--- config.mk ---
export PLATFORM = ihp-sg13g2
export DESIGN_NAME = uart_key_tx
export DESIGN_NICKNAME = d
export VERILOG_FILES = /design/src/rtl/uart_key_pkg.sv /design/src/rtl/uart_bit_timer.sv /design/src/rtl/uart_key_tx.sv
export SDC_FILE = /design/constraint.sdc
export NUM_CORES = 1
export LEC_CHECK = 0
export ABC_AREA = 1
export BUFFER_PORTS_ARGS = -buffer_cell sg13g2_buf_4
export CAP_MARGIN = 20
export CORE_MARGIN = 17
export CORE_UTILIZATION = 55
export DETAILED_ROUTE_END_ITERATION = 6
export GPL_TIMING_DRIVEN = 0
export PLACE_DENSITY = 0.75
export SLEW_MARGIN = 20
export SYNTH_ARGS = -nofsm -noshare
export SYNTH_HDL_FRONTEND = slang
export SYNTH_HIERARCHICAL = 1
export SYNTH_SLANG_ARGS = --single-unit
--- constraint.sdc ---
create_clock -name clk -period 1.92 [get_ports clk]
set_clock_uncertainty 0.15 [all_clocks]
set_input_delay 0.288 -clock clk [delete_from_list [all_inputs] [get_ports clk]]
set_output_delay 0.288 -clock clk [all_outputs]
set_load 0.05 [all_outputs]
--- src/rtl/uart_key_pkg.sv ---
// Shared definitions for the keypad-code serial link. The transmitter uses
// them now, and a future oversampling receiver will use them too.
package uart_key_pkg;

    // The state order matches the nibble receiver's encoding.
    typedef enum logic [1:0] {
        IDLE  = 2'd0,
        START = 2'd1,
        DATA  = 2'd2,
        STOP  = 2'd3
    } state_t;

    localparam int   DATA_W    = 4;
    localparam int   KEY_W     = 24;
    localparam logic START_BIT = 1'b0;
    localparam logic STOP_BIT  = 1'b1;

    // Counter width for values 0..n-1. It is never smaller than one bit,
    // so a count of one still gets a real register.
    function automatic int cnt_width(input int n);
        return (n > 1) ? $clog2(n) : 1;
    endfunction

endpackage

--- src/rtl/uart_bit_timer.sv ---
// Bit-period timer. It counts 0..CLKS_PER_BIT-1 while i_clear is low and
// wraps at the end of each bit. o_bit_tick marks the last clock of a bit.
// o_pre_tick marks the clock before that one. It can only assert when a bit
// lasts two or more clocks.
module uart_bit_timer
    import uart_key_pkg::*;
#(
    parameter int CLKS_PER_BIT = 1
) (
    input  logic clk,
    input  logic rst,
    input  logic i_clear,
    output logic o_bit_tick,
    output logic o_pre_tick
);

    localparam int               CNT_W = cnt_width(CLKS_PER_BIT);
    localparam logic [CNT_W-1:0] LAST  = CNT_W'(CLKS_PER_BIT - 1);
    localparam logic [CNT_W-1:0] PRE   = (CLKS_PER_BIT > 1) ? CNT_W'(CLKS_PER_BIT - 2) : '0;

    logic [CNT_W-1:0] r_cnt;
    logic             w_tick;

    assign w_tick     = (r_cnt == LAST);
    assign o_bit_tick = w_tick;
    assign o_pre_tick = (CLKS_PER_BIT > 1) && (r_cnt == PRE);

    // The count is held at zero while cleared and restarts after every bit.
    always_ff @(posedge clk or posedge rst) begin
        if (rst) begin
            r_cnt <= '0;
        end else if (i_clear || w_tick) begin
            r_cnt <= '0;
        end else begin
            r_cnt <= r_cnt + 1'b1;
        end
    end

endmodule

--- src/rtl/uart_key_tx.sv ---
// Keypad-code serial transmitter. It takes a word over a valid/ready
// handshake and sends it as NIBBLES frames, most-significant nibble first.
// Each frame is a start bit (0), DATA_W data bits LSB first, and a stop bit
// (1). Frames run back-to-back, and the line idles high.
//
// Handshake: a word transfers on a rising edge where i_valid && o_ready.
// o_ready is high only in IDLE, so inputs are ignored for the whole word.
// The accepted word is copied into a local shift register, so later changes
// on the inputs cannot corrupt it.
module uart_key_tx #(
    parameter int CLKS_PER_BIT = 1,
    parameter int DATA_W       = 4,
    parameter int NIBBLES      = 6
) (
    input  logic                      clk,
    input  logic                      rst,
    input  logic                      i_valid,
    input  logic [DATA_W*NIBBLES-1:0] i_key_code,
    output logic                      o_ready,
    output logic                      o_tx_bit,
    output logic                      o_busy,
    output logic                      o_done
);

    import uart_key_pkg::state_t;
    import uart_key_pkg::IDLE;
    import uart_key_pkg::START;
    import uart_key_pkg::DATA;
    import uart_key_pkg::STOP;
    import uart_key_pkg::START_BIT;
    import uart_key_pkg::STOP_BIT;
    import uart_key_pkg::cnt_width;

    localparam int WORD_W = DATA_W * NIBBLES;
    localparam int TOP    = WORD_W - DATA_W;
    localparam int NIB_W  = cnt_width(NIBBLES);
    localparam int IDX_W  = cnt_width(DATA_W);

    state_t            r_state;
    logic              r_tx_bit;
    logic              r_ready;
    logic              r_busy;
    logic              r_done;
    logic [WORD_W-1:0] r_shreg;
    logic [NIB_W-1:0]  r_nibble_cnt;
    logic [IDX_W-1:0]  r_bit_idx;

    logic              w_bit_tick;
    logic              w_pre_tick;
    logic              w_timer_clear;
    logic              w_last_idx;
    logic              w_last_nibble;
    logic [IDX_W-1:0]  w_next_idx;
    logic              w_next_bit;

    // The timer stays at zero in IDLE, so every bit, including the first
    // start bit after acceptance, lasts exactly CLKS_PER_BIT clocks.
    assign w_timer_clear = (r_state == IDLE);

    uart_bit_timer #(
        .CLKS_PER_BIT (CLKS_PER_BIT)
    ) u_bit_timer (
        .clk        (clk),
        .rst        (rst),
        .i_clear    (w_timer_clear),
        .o_bit_tick (w_bit_tick),
        .o_pre_tick (w_pre_tick)
    );

    assign w_last_idx    = (r_bit_idx == IDX_W'(DATA_W - 1));
    assign w_last_nibble = (r_nibble_cnt == NIB_W'(NIBBLES - 1));
    assign w_next_idx    = r_bit_idx + 1'b1;
    // The current nibble always sits in the top DATA_W bits of the shift register.
    assign w_next_bit    = r_shreg[TOP + int'(w_next_idx)];

    // Framing FSM. Every output is registered. o_done is scheduled one clock
    // early, so it is high during the last clock of the final stop bit.
    always_ff @(posedge clk or posedge rst) begin
        if (rst) begin
            r_state      <= IDLE;
            r_tx_bit     <= STOP_BIT;
            r_ready      <= 1'b1;
            r_busy       <= 1'b0;
            r_done       <= 1'b0;
            r_shreg      <= '0;
            r_nibble_cnt <= '0;
            r_bit_idx    <= '0;
        end else begin
            r_done <= 1'b0;
            case (r_state)
                IDLE: begin
                    r_tx_bit <= STOP_BIT;
                    r_ready  <= 1'b1;
                    r_busy   <= 1'b0;
                    if (i_valid && r_ready) begin
                        r_shreg      <= i_key_code;
                        r_nibble_cnt <= '0;
                        r_bit_idx    <= '0;
                        r_state      <= START;
                        r_tx_bit     <= START_BIT;
                        r_ready      <= 1'b0;
                        r_busy       <= 1'b1;
                    end
                end
                START: begin
                    if (w_bit_tick) begin
                        r_state   <= DATA;
                        r_bit_idx <= '0;
                        r_tx_bit  <= r_shreg[TOP];
                    end
                end
                DATA: begin
                    if (w_bit_tick) begin
                        if (w_last_idx) begin
                            r_state  <= STOP;
                            r_tx_bit <= STOP_BIT;
                            // A one-clock stop bit is already the final clock.
                            r_done   <= w_last_nibble && (CLKS_PER_BIT == 1);
                        end else begin
                            r_bit_idx <= w_next_idx;
                            r_tx_bit  <= w_next_bit;
                        end
                    end
                end
                STOP: begin
                    if (w_bit_tick) begin
                        if (!w_last_nibble) begin
                            r_shreg      <= r_shreg << DATA_W;
                            r_nibble_cnt <= r_nibble_cnt + 1'b1;
                            r_state      <= START;
                            r_tx_bit     <= START_BIT;
                        end else begin
                            r_state  <= IDLE;
                            r_tx_bit <= STOP_BIT;
                            r_ready  <= 1'b1;
                            r_busy   <= 1'b0;
                        end
                    end else begin
                        r_done <= w_last_nibble && w_pre_tick;
                    end
                end
                default: begin
                    r_state  <= IDLE;
                    r_tx_bit <= STOP_BIT;
                    r_ready  <= 1'b1;
                    r_busy   <= 1'b0;
                end
            endcase
        end
    end

    assign o_ready  = r_ready;
    assign o_tx_bit = r_tx_bit;
    assign o_busy   = r_busy;
    assign o_done   = r_done;

endmodule

==> flow_summary.yaml, run 1 <==
sta:
  drv_fanout: 0
  max_freq_mhz: 563.7
  slew-limit-headroom: 0.9022
  worst_slew_pin_slew_ps: 245.4
  setup_violations: 0
  fin_tns_setup_ps: 0
  fin_ws_ps: 145.9
  fin_crit_sh: 0.9240
  fin_crit_ps: 1774
  finalHoldViolations: 0
  rsz0062_at_grt: "no"
  holdWs_ps: 75.97
  final-max-slew-violation-count: 0
placement:
  io_buffers: 30
  gp_congestion: 0.4904
  dpl_worst_slack_ps: 56.69
  hpwl_microns: 4599
  dp_cells: 293
drt:
  ant_nets: 0
  drt_first_pass_iters: 4
  wl_microns: 6005
  via_count: 1613
  wl_metal2_microns: 3299
  routedWlPerCell_microns: 19.56
  routed-wl-metal3_microns: 2599
  drc: 0
  vias_per_cell: 5.254
  top_layer: "Metal5"
  drtIter0Drc: 57
  route.metal4.wl_microns: 92
layout:
  area_growth_pct: 19.54
  drive_above_1_share: 0.2150
  fill_cells: 299
  seq_area_sq_um: 1715
  antennaDiodeCount: 0
  layout.nets: 331
  fin_cells: 307
  multi_input_area_sq_um: 1515
global_routing:
  grt_pass1_wl_microns: 9885
  grt_pass1_vias: 1657
  grt_usage: 0.06985
  grt_start_max_net_pins: 9
  antenna_found_initial: 0
  grt_overflow: 0
hold_path:
  hp-class: "input pin to register"
setup_path:
  r2r_start: "r_state[0]"
  r2r_cells: 12
  crit_path_end_kind: "register"
  cp_data_arrival_time_ps: 1730
  crit_end: "r_shreg[7]"
  start_kind: "register"
  cp_max_fo: 8
  crit_required_ps: 1870
  reg2reg_slack_ps: 150
  setup.worst_path.start: "r_state[0]"
  r2r-end: "r_shreg[7]"
  path_class: "register to register"
floorplan:
  num_rows: 20
  tap-cell-count: 0
  boundaryPins: 31
  dieArea_sq_um: 13210
  initial_core_util: 0.5911
  die_w_microns: 114.9
  die-height_microns: 114.9
  core_sq_um: 6096
pwr:
  p_total_mw: 3.220
  leakage_nw: 139.8
  vdd_ir_drop_max_uv: 5948
  cellPowerDensity_nw_per_um2: 747.6
yosys:
  ys_seq_area_frac: 0.4758
  syn_area_sq_um: 3603
  synthTopCellsByCount: "nand2_1 (81), dfrbpq_1 (35), o21ai_1 (28)"
  synth.top_cell.area_share: 0.4758
  ys_warn_count: 4
  netlist_top_cells_area: "dfrbpq_1 (48%), nand2_1 (16%), o21ai_1 (7.0%)"
  yosysMostFrequentCell: "nand2_1"
  yosys.area.top_type: "dfrbpq_1"
  synth.avg_cell_area_sq_um: 14.53
  yosysUniqueCellTypes: 25
  syn_nets: 275
  ys_ff_latch: 35
  ys.flop_type: "dfrbpq_1"
  netlist_instances: 248
clock_network:
  cts_root_buffer: "buf_4"
  cts.clk_slew.worst_paths_ps: 40
  cts_made_buffers: 9
  cts_tree: "done"
  clock_latency_ps: 220
  h-tree-depth: 3
  cts_buffer_depth: 2
  cts_sinks: 35
  postCtsSetupRepairBufs: 0
run_status:
  status: "finished, final reports clean"
job:
  cap_viol_max_count: 0
==> kinds of logic after synthesis <==
kind of cell / count (synthesis) / share of synthesized area
flip-flops: 35 / 0.4758
other: 2 / 0.004028
buffers and inverters: 33 / 0.09970
AND/OR/NAND/NOR: 145 / 0.3364
AO/OA/AOI/OAI: 33 / 0.08407
==> worst min-delay path by stage <==
| stage | start | to | slack, ps | cells past startpoint |
|---|---|---|---|---|
| after floorplan | r_shreg[23] | r_shreg[23] | 120 | 2 |
| after global placement | r_shreg[12] | r_shreg[12] | 130 | 2 |
| after global routing | i_key_code[1] | r_shreg[1] | 70 | 3 |
| final | i_key_code[1] | r_shreg[1] | 80 | 3 |
| after detailed placement | r_shreg[21] | r_shreg[21] | 140 | 2 |
| after CTS | i_key_code[1] | r_shreg[1] | 70 | 3 |
==> per-layer routing <==
| metal | track usage | vias to the layer above |
|---|---|---|
| Metal1 | - | 906 |
| Metal2 | 0.1766 | 685 |
| Metal3 | 0.1105 | 19 |
| Metal4 | 0 | 3 |
| Metal5 | 0 | - |
==> power breakdown <==
group	switching [mW]	total [mW]	internal, mW
sequential	0.121	1.56	1.44
clock	0.179	0.359	0.179
combinational	0.658	1.30	0.642
==> cells in the final DEF (no fill, tap or decap), drive strengths merged <==
master  instances
a21oi           3
a22oi           2
and2            1
buf            67
dfrbpq         35
inv            25
nand2          86
nand2b         33
nand3           2
nand3b          1
nor2           16
nor2b           4
nor3            2
o21ai          28
tiehi           1
tielo           1
==> flip-flops by register name, indices dropped and copies added, names as in the netlist <==
name	flops
o_done	1
r_shreg	24
o_busy	1
r_state	2
o_tx_bit	1
o_ready	1
r_nibble_cnt	3
r_bit_idx	2
==> through the flow <==
stage,util,cell area [sq um]
finish,0.7065,4307
global route,0.7065,4307
CTS,0.7063,4306
detailed placement,0.6804,4148
global placement,0.6625,4039
floorplan,-,3603
==> worst max-delay path, stage by stage (launching register included) <==
cell	delay, ps
dfrbpq_1	240
nand2_2	70
buf_8	80
buf_1	200
inv_4	50
nand2_2	50
nor2b_2	120
buf_8	80
buf_2	160
buf_16	110
buf_1	220
nand2_2	80
nand2_1	50
==> layout make-up <==
type | count | share of cell area
timing repair buffer | 45 | 0.1268
tie | 2 | 0.003370
clock inverter | 5 | 0.006318
sequential | 35 | 0.3981
clock buffer | 9 | 0.03033
buffer | 13 | 0.05644
multi-input combinational | 178 | 0.3517
inverter | 20 | 0.02696
==> repair_timing <==
item,4_1_cts,5_1_grt
hold buffers,0,0
setup endpoints to repair,0,16
gates resized for setup,0,1
No activity file was read; power rests on OpenSTA's default activity.
==> run 2, diff against run 1 <==
--- a/config.mk
+++ b/config.mk
@@ -5,7 +5,6 @@
 export SDC_FILE = /design/constraint.sdc
 export NUM_CORES = 1
 export LEC_CHECK = 0
-export ABC_AREA = 1
 export BUFFER_PORTS_ARGS = -buffer_cell sg13g2_buf_4
 export CAP_MARGIN = 20
 export CORE_MARGIN = 17
==> flow_summary.yaml, run 2 <==
run_status:
  status: "finished, final reports clean"
clock_network:
  cts_made_buffers: 9
  cts_root_buffer: "buf_4"
  cts_tree: "done"
  h-tree-depth: 3
  cts_sinks: 35
  cts_buffer_depth: 2
  cts_hold_buf: 0
  cts.clk_slew.worst_paths_ps: 40
  clock_latency_ps: 220
setup_path:
  cp_data_arrival_time_ps: 1690
  r2r-end: "r_shreg[9]"
  cp_max_fo: 8
  setup.worst_path.start: "r_state[1]"
  crit_required_ps: 1870
  reg2reg_slack_ps: 180
  r2r_cells: 8
  path_class: "register to register"
  start_kind: "register"
  crit_end: "r_shreg[9]"
  crit_path_end_kind: "register"
  r2r_start: "r_state[1]"
yosys:
  ys_ff_latch: 35
  netlist_top_cells_area: "dfrbpq_1 (51%), mux2_1 (17%), o21ai_1 (4.3%)"
  synth.top_cell.area_share: 0.5128
  netlist_instances: 171
  yosysUniqueCellTypes: 33
  ys.flop_type: "dfrbpq_1"
  synth.avg_cell_area_sq_um: 19.56
  yosysMostFrequentCell: "dfrbpq_1"
  ys_warn_count: 4
  ys_seq_area_frac: 0.5128
  synthTopCellsByCount: "dfrbpq_1 (35), mux2_1 (32), o21ai_1 (16)"
  syn_area_sq_um: 3344
  syn_nets: 198
  yosys.area.top_type: "dfrbpq_1"
pwr:
  leakage_nw: 141.6
  cellPowerDensity_nw_per_um2: 750.0
  vdd_ir_drop_max_uv: 4442
  p_total_mw: 3.029
hold_path:
  whs_path_depth: 3
  hp-class: "input pin to register"
placement:
  gp_congestion: 0.5102
  hpwl_microns: 4378
  dpl_cell_area_sq_um: 3866
  io_buffers: 30
sta:
  final-max-slew-violation-count: 0
  fin_crit_sh: 0.9069
  drv_fanout: 0
  fin_crit_ps: 1741
  setup_violations: 0
  max_freq_mhz: 574.3
  rsz0062_at_grt: "no"
  finalHoldViolations: 0
  fin_tns_setup_ps: 0
  worst_slew_pin_slew_ps: 247.2
  slew-limit-headroom: 0.9014
job:
  cap_viol_max_count: 0
floorplan:
  core_sq_um: 5842
  die_w_microns: 112.0
  initial_core_util: 0.5724
  die-height_microns: 112.0
  dieArea_sq_um: 12540
  num_rows: 20
  tap-cell-count: 0
  boundaryPins: 31
layout:
  drive_above_1_share: 0.2314
  final_common_cell: "buf_4"
  final_cell_mix: "buf_4 (39), dfrbpq_1 (35), mux2_1 (32)"
  reg_top3: "r_shreg (24), r_nibble_cnt (3)"
  largest_reg_flops: 24
  final_area_sq_um: 4039
  layout.nets: 253
  regMostFlops: "r_shreg"
  fill_cells: 272
  area_growth_pct: 20.78
  fin_util: 0.6913
  antennaDiodeCount: 0
global_routing:
  grt_usage: 0.06834
  antenna_found_initial: 0
  grt_start_max_net_pins: 11
  grt_pass1_vias: 1486
  grt_overflow: 0
  grt_pass1_wl_microns: 9338
drt:
  wl_microns: 5625
  drtIter0Drc: 94
  via_count: 1384
  routedWlPerCell_microns: 24.56
  ant_nets: 0
  routed-wl-metal3_microns: 2476
  drt_first_pass_iters: 4
  wl_metal2_microns: 2993
  route.metal4.wl_microns: 154
  drc: 0
  vias_per_cell: 6.044
run 2: area by class of cell:
cell class	count	area, sq um	area share
inverters	10	54.43	0.01348
multi-input cells	113	1408	0.3486
clock inverters	5	27.22	0.006739
tie cells	2	14.52	0.003594
flip-flops and latches	35	1715	0.4245
plain buffers	11	152.4	0.03774
clock buffers	9	130.6	0.03235
repair buffers	44	537.1	0.1330
run 2: worst min path at each step:
stage / end / start / slack, ps
global placement: r_shreg[2] / r_shreg[2] / 150
finish: r_shreg[2] / i_key_code[2] / 70
global route: r_shreg[0] / i_key_code[0] / 80
floorplan: r_shreg[0] / r_shreg[0] / 130
detailed placement: r_shreg[2] / r_shreg[2] / 160
CTS: r_shreg[2] / i_key_code[2] / 70
run 2: report_power, final:
group          switching [mW]  internal (mW)
Clock                   0.170          0.179
Sequential              0.144           1.48
Combinational           0.453          0.606
run 2: per-layer routing:
metal   vias up  global-route usage  share of wire
Metal1      736                   -              -
Metal2      621              0.1819           0.53
Metal3       27              0.1015           0.44
Metal4        0                   0          0.027
Metal5        -                   0              0
run 2: critical path: stages, from the launching register on:
cell and delay [ps]:
dfrbpq_1 250, buf_16 110, buf_1 160, and2_2 180
nand2_2 90, a21oi_2 160, buf_8 120, buf_1 200
mux2_1 210
run 2: kinds of logic (layout without fill, tap and decap cells):
| family | Yosys count | after routing | share of synthesized area |
|---|---|---|---|
| xor+xnor | 1 | 1 | 0.004341 |
| mux | 36 | 36 | 0.1975 |
| flops | 35 | 35 | 0.5128 |
| compound gates | 29 | 29 | 0.08840 |
| buf+inv | 21 | 79 | 0.06186 |
| other cells | 2 | 2 | 0.004341 |
| simple gates | 47 | 47 | 0.1308 |
run 2: timing repair:
action / CTS / global route
setup buffers: 0 / 2
endpoints found under the setup margin: 0 / 6
resized for setup: 0 / 0
hold endpoints to repair: 0 / 0
run 2: through the flow:
step	hold slack [ps]	cells	setup WS (ps)
2_1_floorplan	131.2	171	666.7
3_3_place_gp	145.0	201	379.9
3_5_place_dp	155.1	213	100.5
4_1_cts	66.99	227	88.00
5_1_grt	75.47	229	91.26
6_report	74.81	229	178.8
==> run 3, diff against run 2 <==
--- a/config.mk
+++ b/config.mk
@@ -5,7 +5,7 @@
 export SDC_FILE = /design/constraint.sdc
 export NUM_CORES = 1
 export LEC_CHECK = 0
-export BUFFER_PORTS_ARGS = -buffer_cell sg13g2_buf_4
+export BUFFER_PORTS_ARGS = -buffer_cell sg13g2_buf_2
 export CAP_MARGIN = 20
 export CORE_MARGIN = 17
 export CORE_UTILIZATION = 55
==> constraint.sdc (replaced) <==
create_clock -name clk -period 1.92 [get_ports clk]
set_clock_uncertainty 0.15 [all_clocks]
set_input_delay 0.288 -clock clk [delete_from_list [all_inputs] [get_ports clk]]
set_output_delay 0.288 -clock clk [all_outputs]
set_load 0.02 [all_outputs]
==> flow_summary.yaml, run 3 (same netlist as run 2, synthesis figures left out) <==
floorplan:
  tap-cell-count: 0
  die-height_microns: 112.0
  initial_core_util: 0.5724
  num_rows: 20
  dieArea_sq_um: 12540
  core_sq_um: 5842
  boundaryPins: 31
  die_w_microns: 112.0
clock_network:
  h-tree-depth: 3
  cts_root_buffer: "buf_4"
  cts_buffer_depth: 2
  cts.repair.resized: 0
  cts.clk_slew.worst_paths_ps: 40
  cts_sinks: 35
  clock_latency_ps: 220
  cts_made_buffers: 9
  cts_tree: "done"
placement:
  gp_congestion: 0.5092
  io_buffers: 30
  hpwl_microns: 4401
layout:
  fill_cells: 284
  final_common_cell: "dfrbpq_1"
  antennaDiodeCount: 0
  layout.nets: 253
  largest_reg_flops: 24
  multi_input_area_sq_um: 1408
  final_cell_mix: "dfrbpq_1 (35), mux2_1 (32), buf_2 (31)"
  reg_top3: "r_shreg (24), r_nibble_cnt (3)"
  regMostFlops: "r_shreg"
  seq_area_sq_um: 1715
  drive_above_1_share: 0.2314
  fin_util: 0.6634
  area_growth_pct: 15.90
run_status:
  status: "finished, final reports clean"
job:
  cap_viol_max_count: 0
global_routing:
  grt_use_metal3: 0.09835
  use_metal2: 0.2004
  grt_usage: 0.07167
  antenna_found_initial: 0
  grt_pass1_vias: 1521
  use_metal4: 0.001156
  busiest_layer: "Metal2"
  grt_pass1_wl_microns: 9720
  grt_overflow: 0
  grt_start_max_net_pins: 11
drt:
  ant_nets: 0
  wl_microns: 5847
  via_count: 1414
  routedWlPerCell_microns: 25.53
  drc: 0
  drtIter0Drc: 116
  vias_per_cell: 6.175
  drt_first_pass_iters: 4
setup_path:
  crit_chain: "buf_16 > buf_1 > and2_2 > nand2_2 > a21oi_2 > buf_8 > buf_1 > mux2_1"
  crit_path_end_kind: "register"
  path_buf_inv: 4
  cp_max_fo: 8
  cp_top_family: "buffers and inverters"
  r2r_start: "r_state[1]"
  cp_common_cell: "buf_1"
  path_class: "register to register"
  start_kind: "register"
  r2r_cells: 8
  cp_slowest_cell: "dfrbpq_1"
  reg2reg_slack_ps: 200
  cpPeakStageDelay_ps: 250
  r2r-end: "r_shreg[9]"
  cp_data_arrival_time_ps: 1680
  crit_required_ps: 1870
pwr:
  cellPowerDensity_nw_per_um2: 772.4
  leakage_nw: 147.9
  vdd_ir_drop_max_uv: 13060
sta:
  fin_crit_ps: 1723
  finalHoldViolations: 0
  slew-limit-headroom: 0.8950
  rsz0062_at_grt: "no"
  drv_fanout: 0
  final-max-slew-violation-count: 0
  max_freq_mhz: 580.5
  fin_tns_setup_ps: 0
  fin_crit_sh: 0.8972
  worst_slew_pin_slew_ps: 263.4
  setup_violations: 0
hold_path:
  whs_path_depth: 3
  hp-start: "i_key_code[2]"
  min_to: "r_shreg[2]"
  hp-class: "input pin to register"
[run 3: cell type report]
class | count | share of cell area
Sequential cell | 35 | 0.4424
Multi-Input combinational cell | 113 | 0.3633
Timing Repair Buffer | 44 | 0.09644
Buffer | 11 | 0.03933
Clock buffer | 9 | 0.03371
Inverter | 10 | 0.01404
Clock inverter | 5 | 0.007022
Tie cell | 2 | 0.003745
[run 3: tightest hold or removal path: stages]
cell,delay [ps]
buf_2,60
nand2_1,30
o21ai_1,40
[run 3: report_power, final]
group	switching, mW	internal [mW]	total, mW
Sequential	0.148	1.48	1.62
Clock	0.174	0.179	0.353
Combinational	0.433	0.583	1.02
Total	0.754	2.24	2.99
[run 3: how the worst max path moves through the flow]
stage                     from     endpoint  slack (ps)  depth (start not counted)
finish              r_state[1]   r_shreg[9]         200                          8
global route        r_state[1]   r_shreg[9]          60                          8
CTS                 r_state[1]   r_shreg[9]          60                          8
detailed placement  r_state[1]   r_shreg[9]          80                          8
global placement           rst  r_shreg[18]         380                          2
floorplan                  rst       o_busy         670                          1
[run 3: routing by layer]
layer / vias up / part of all wire / wire length [microns]
Metal2: 636 / 0.56 / 3280
Metal1: 736 / - / -
Metal3: 42 / 0.40 / 2367
Metal4: 0 / 0.034 / 199
Metal5: - / 0 / 0
[run 3: stage by stage]
step | instance area (sq um) | power [mW] | worst slack (ps) | instances | hold slack [ps]
after global routing | 3876 | 3.167 | 56.16 | 229 | 68.47
after detailed placement | 3703 | 2.638 | 80.84 | 213 | 151.5
after global placement | 3616 | 2.557 | 382.2 | 201 | 145.0
after floorplan | 3344 | 2.389 | 666.7 | 171 | 131.2
after CTS | 3861 | 2.997 | 62.92 | 227 | 77.97
final | 3876 | 2.994 | 197.4 | 229 | 83.38
[run 3: repair_timing]
action,in CTS,in global routing
hold buffers,0,0
endpoints found under the setup margin,0,12
hold endpoints to repair,0,0
setup buffers,0,2
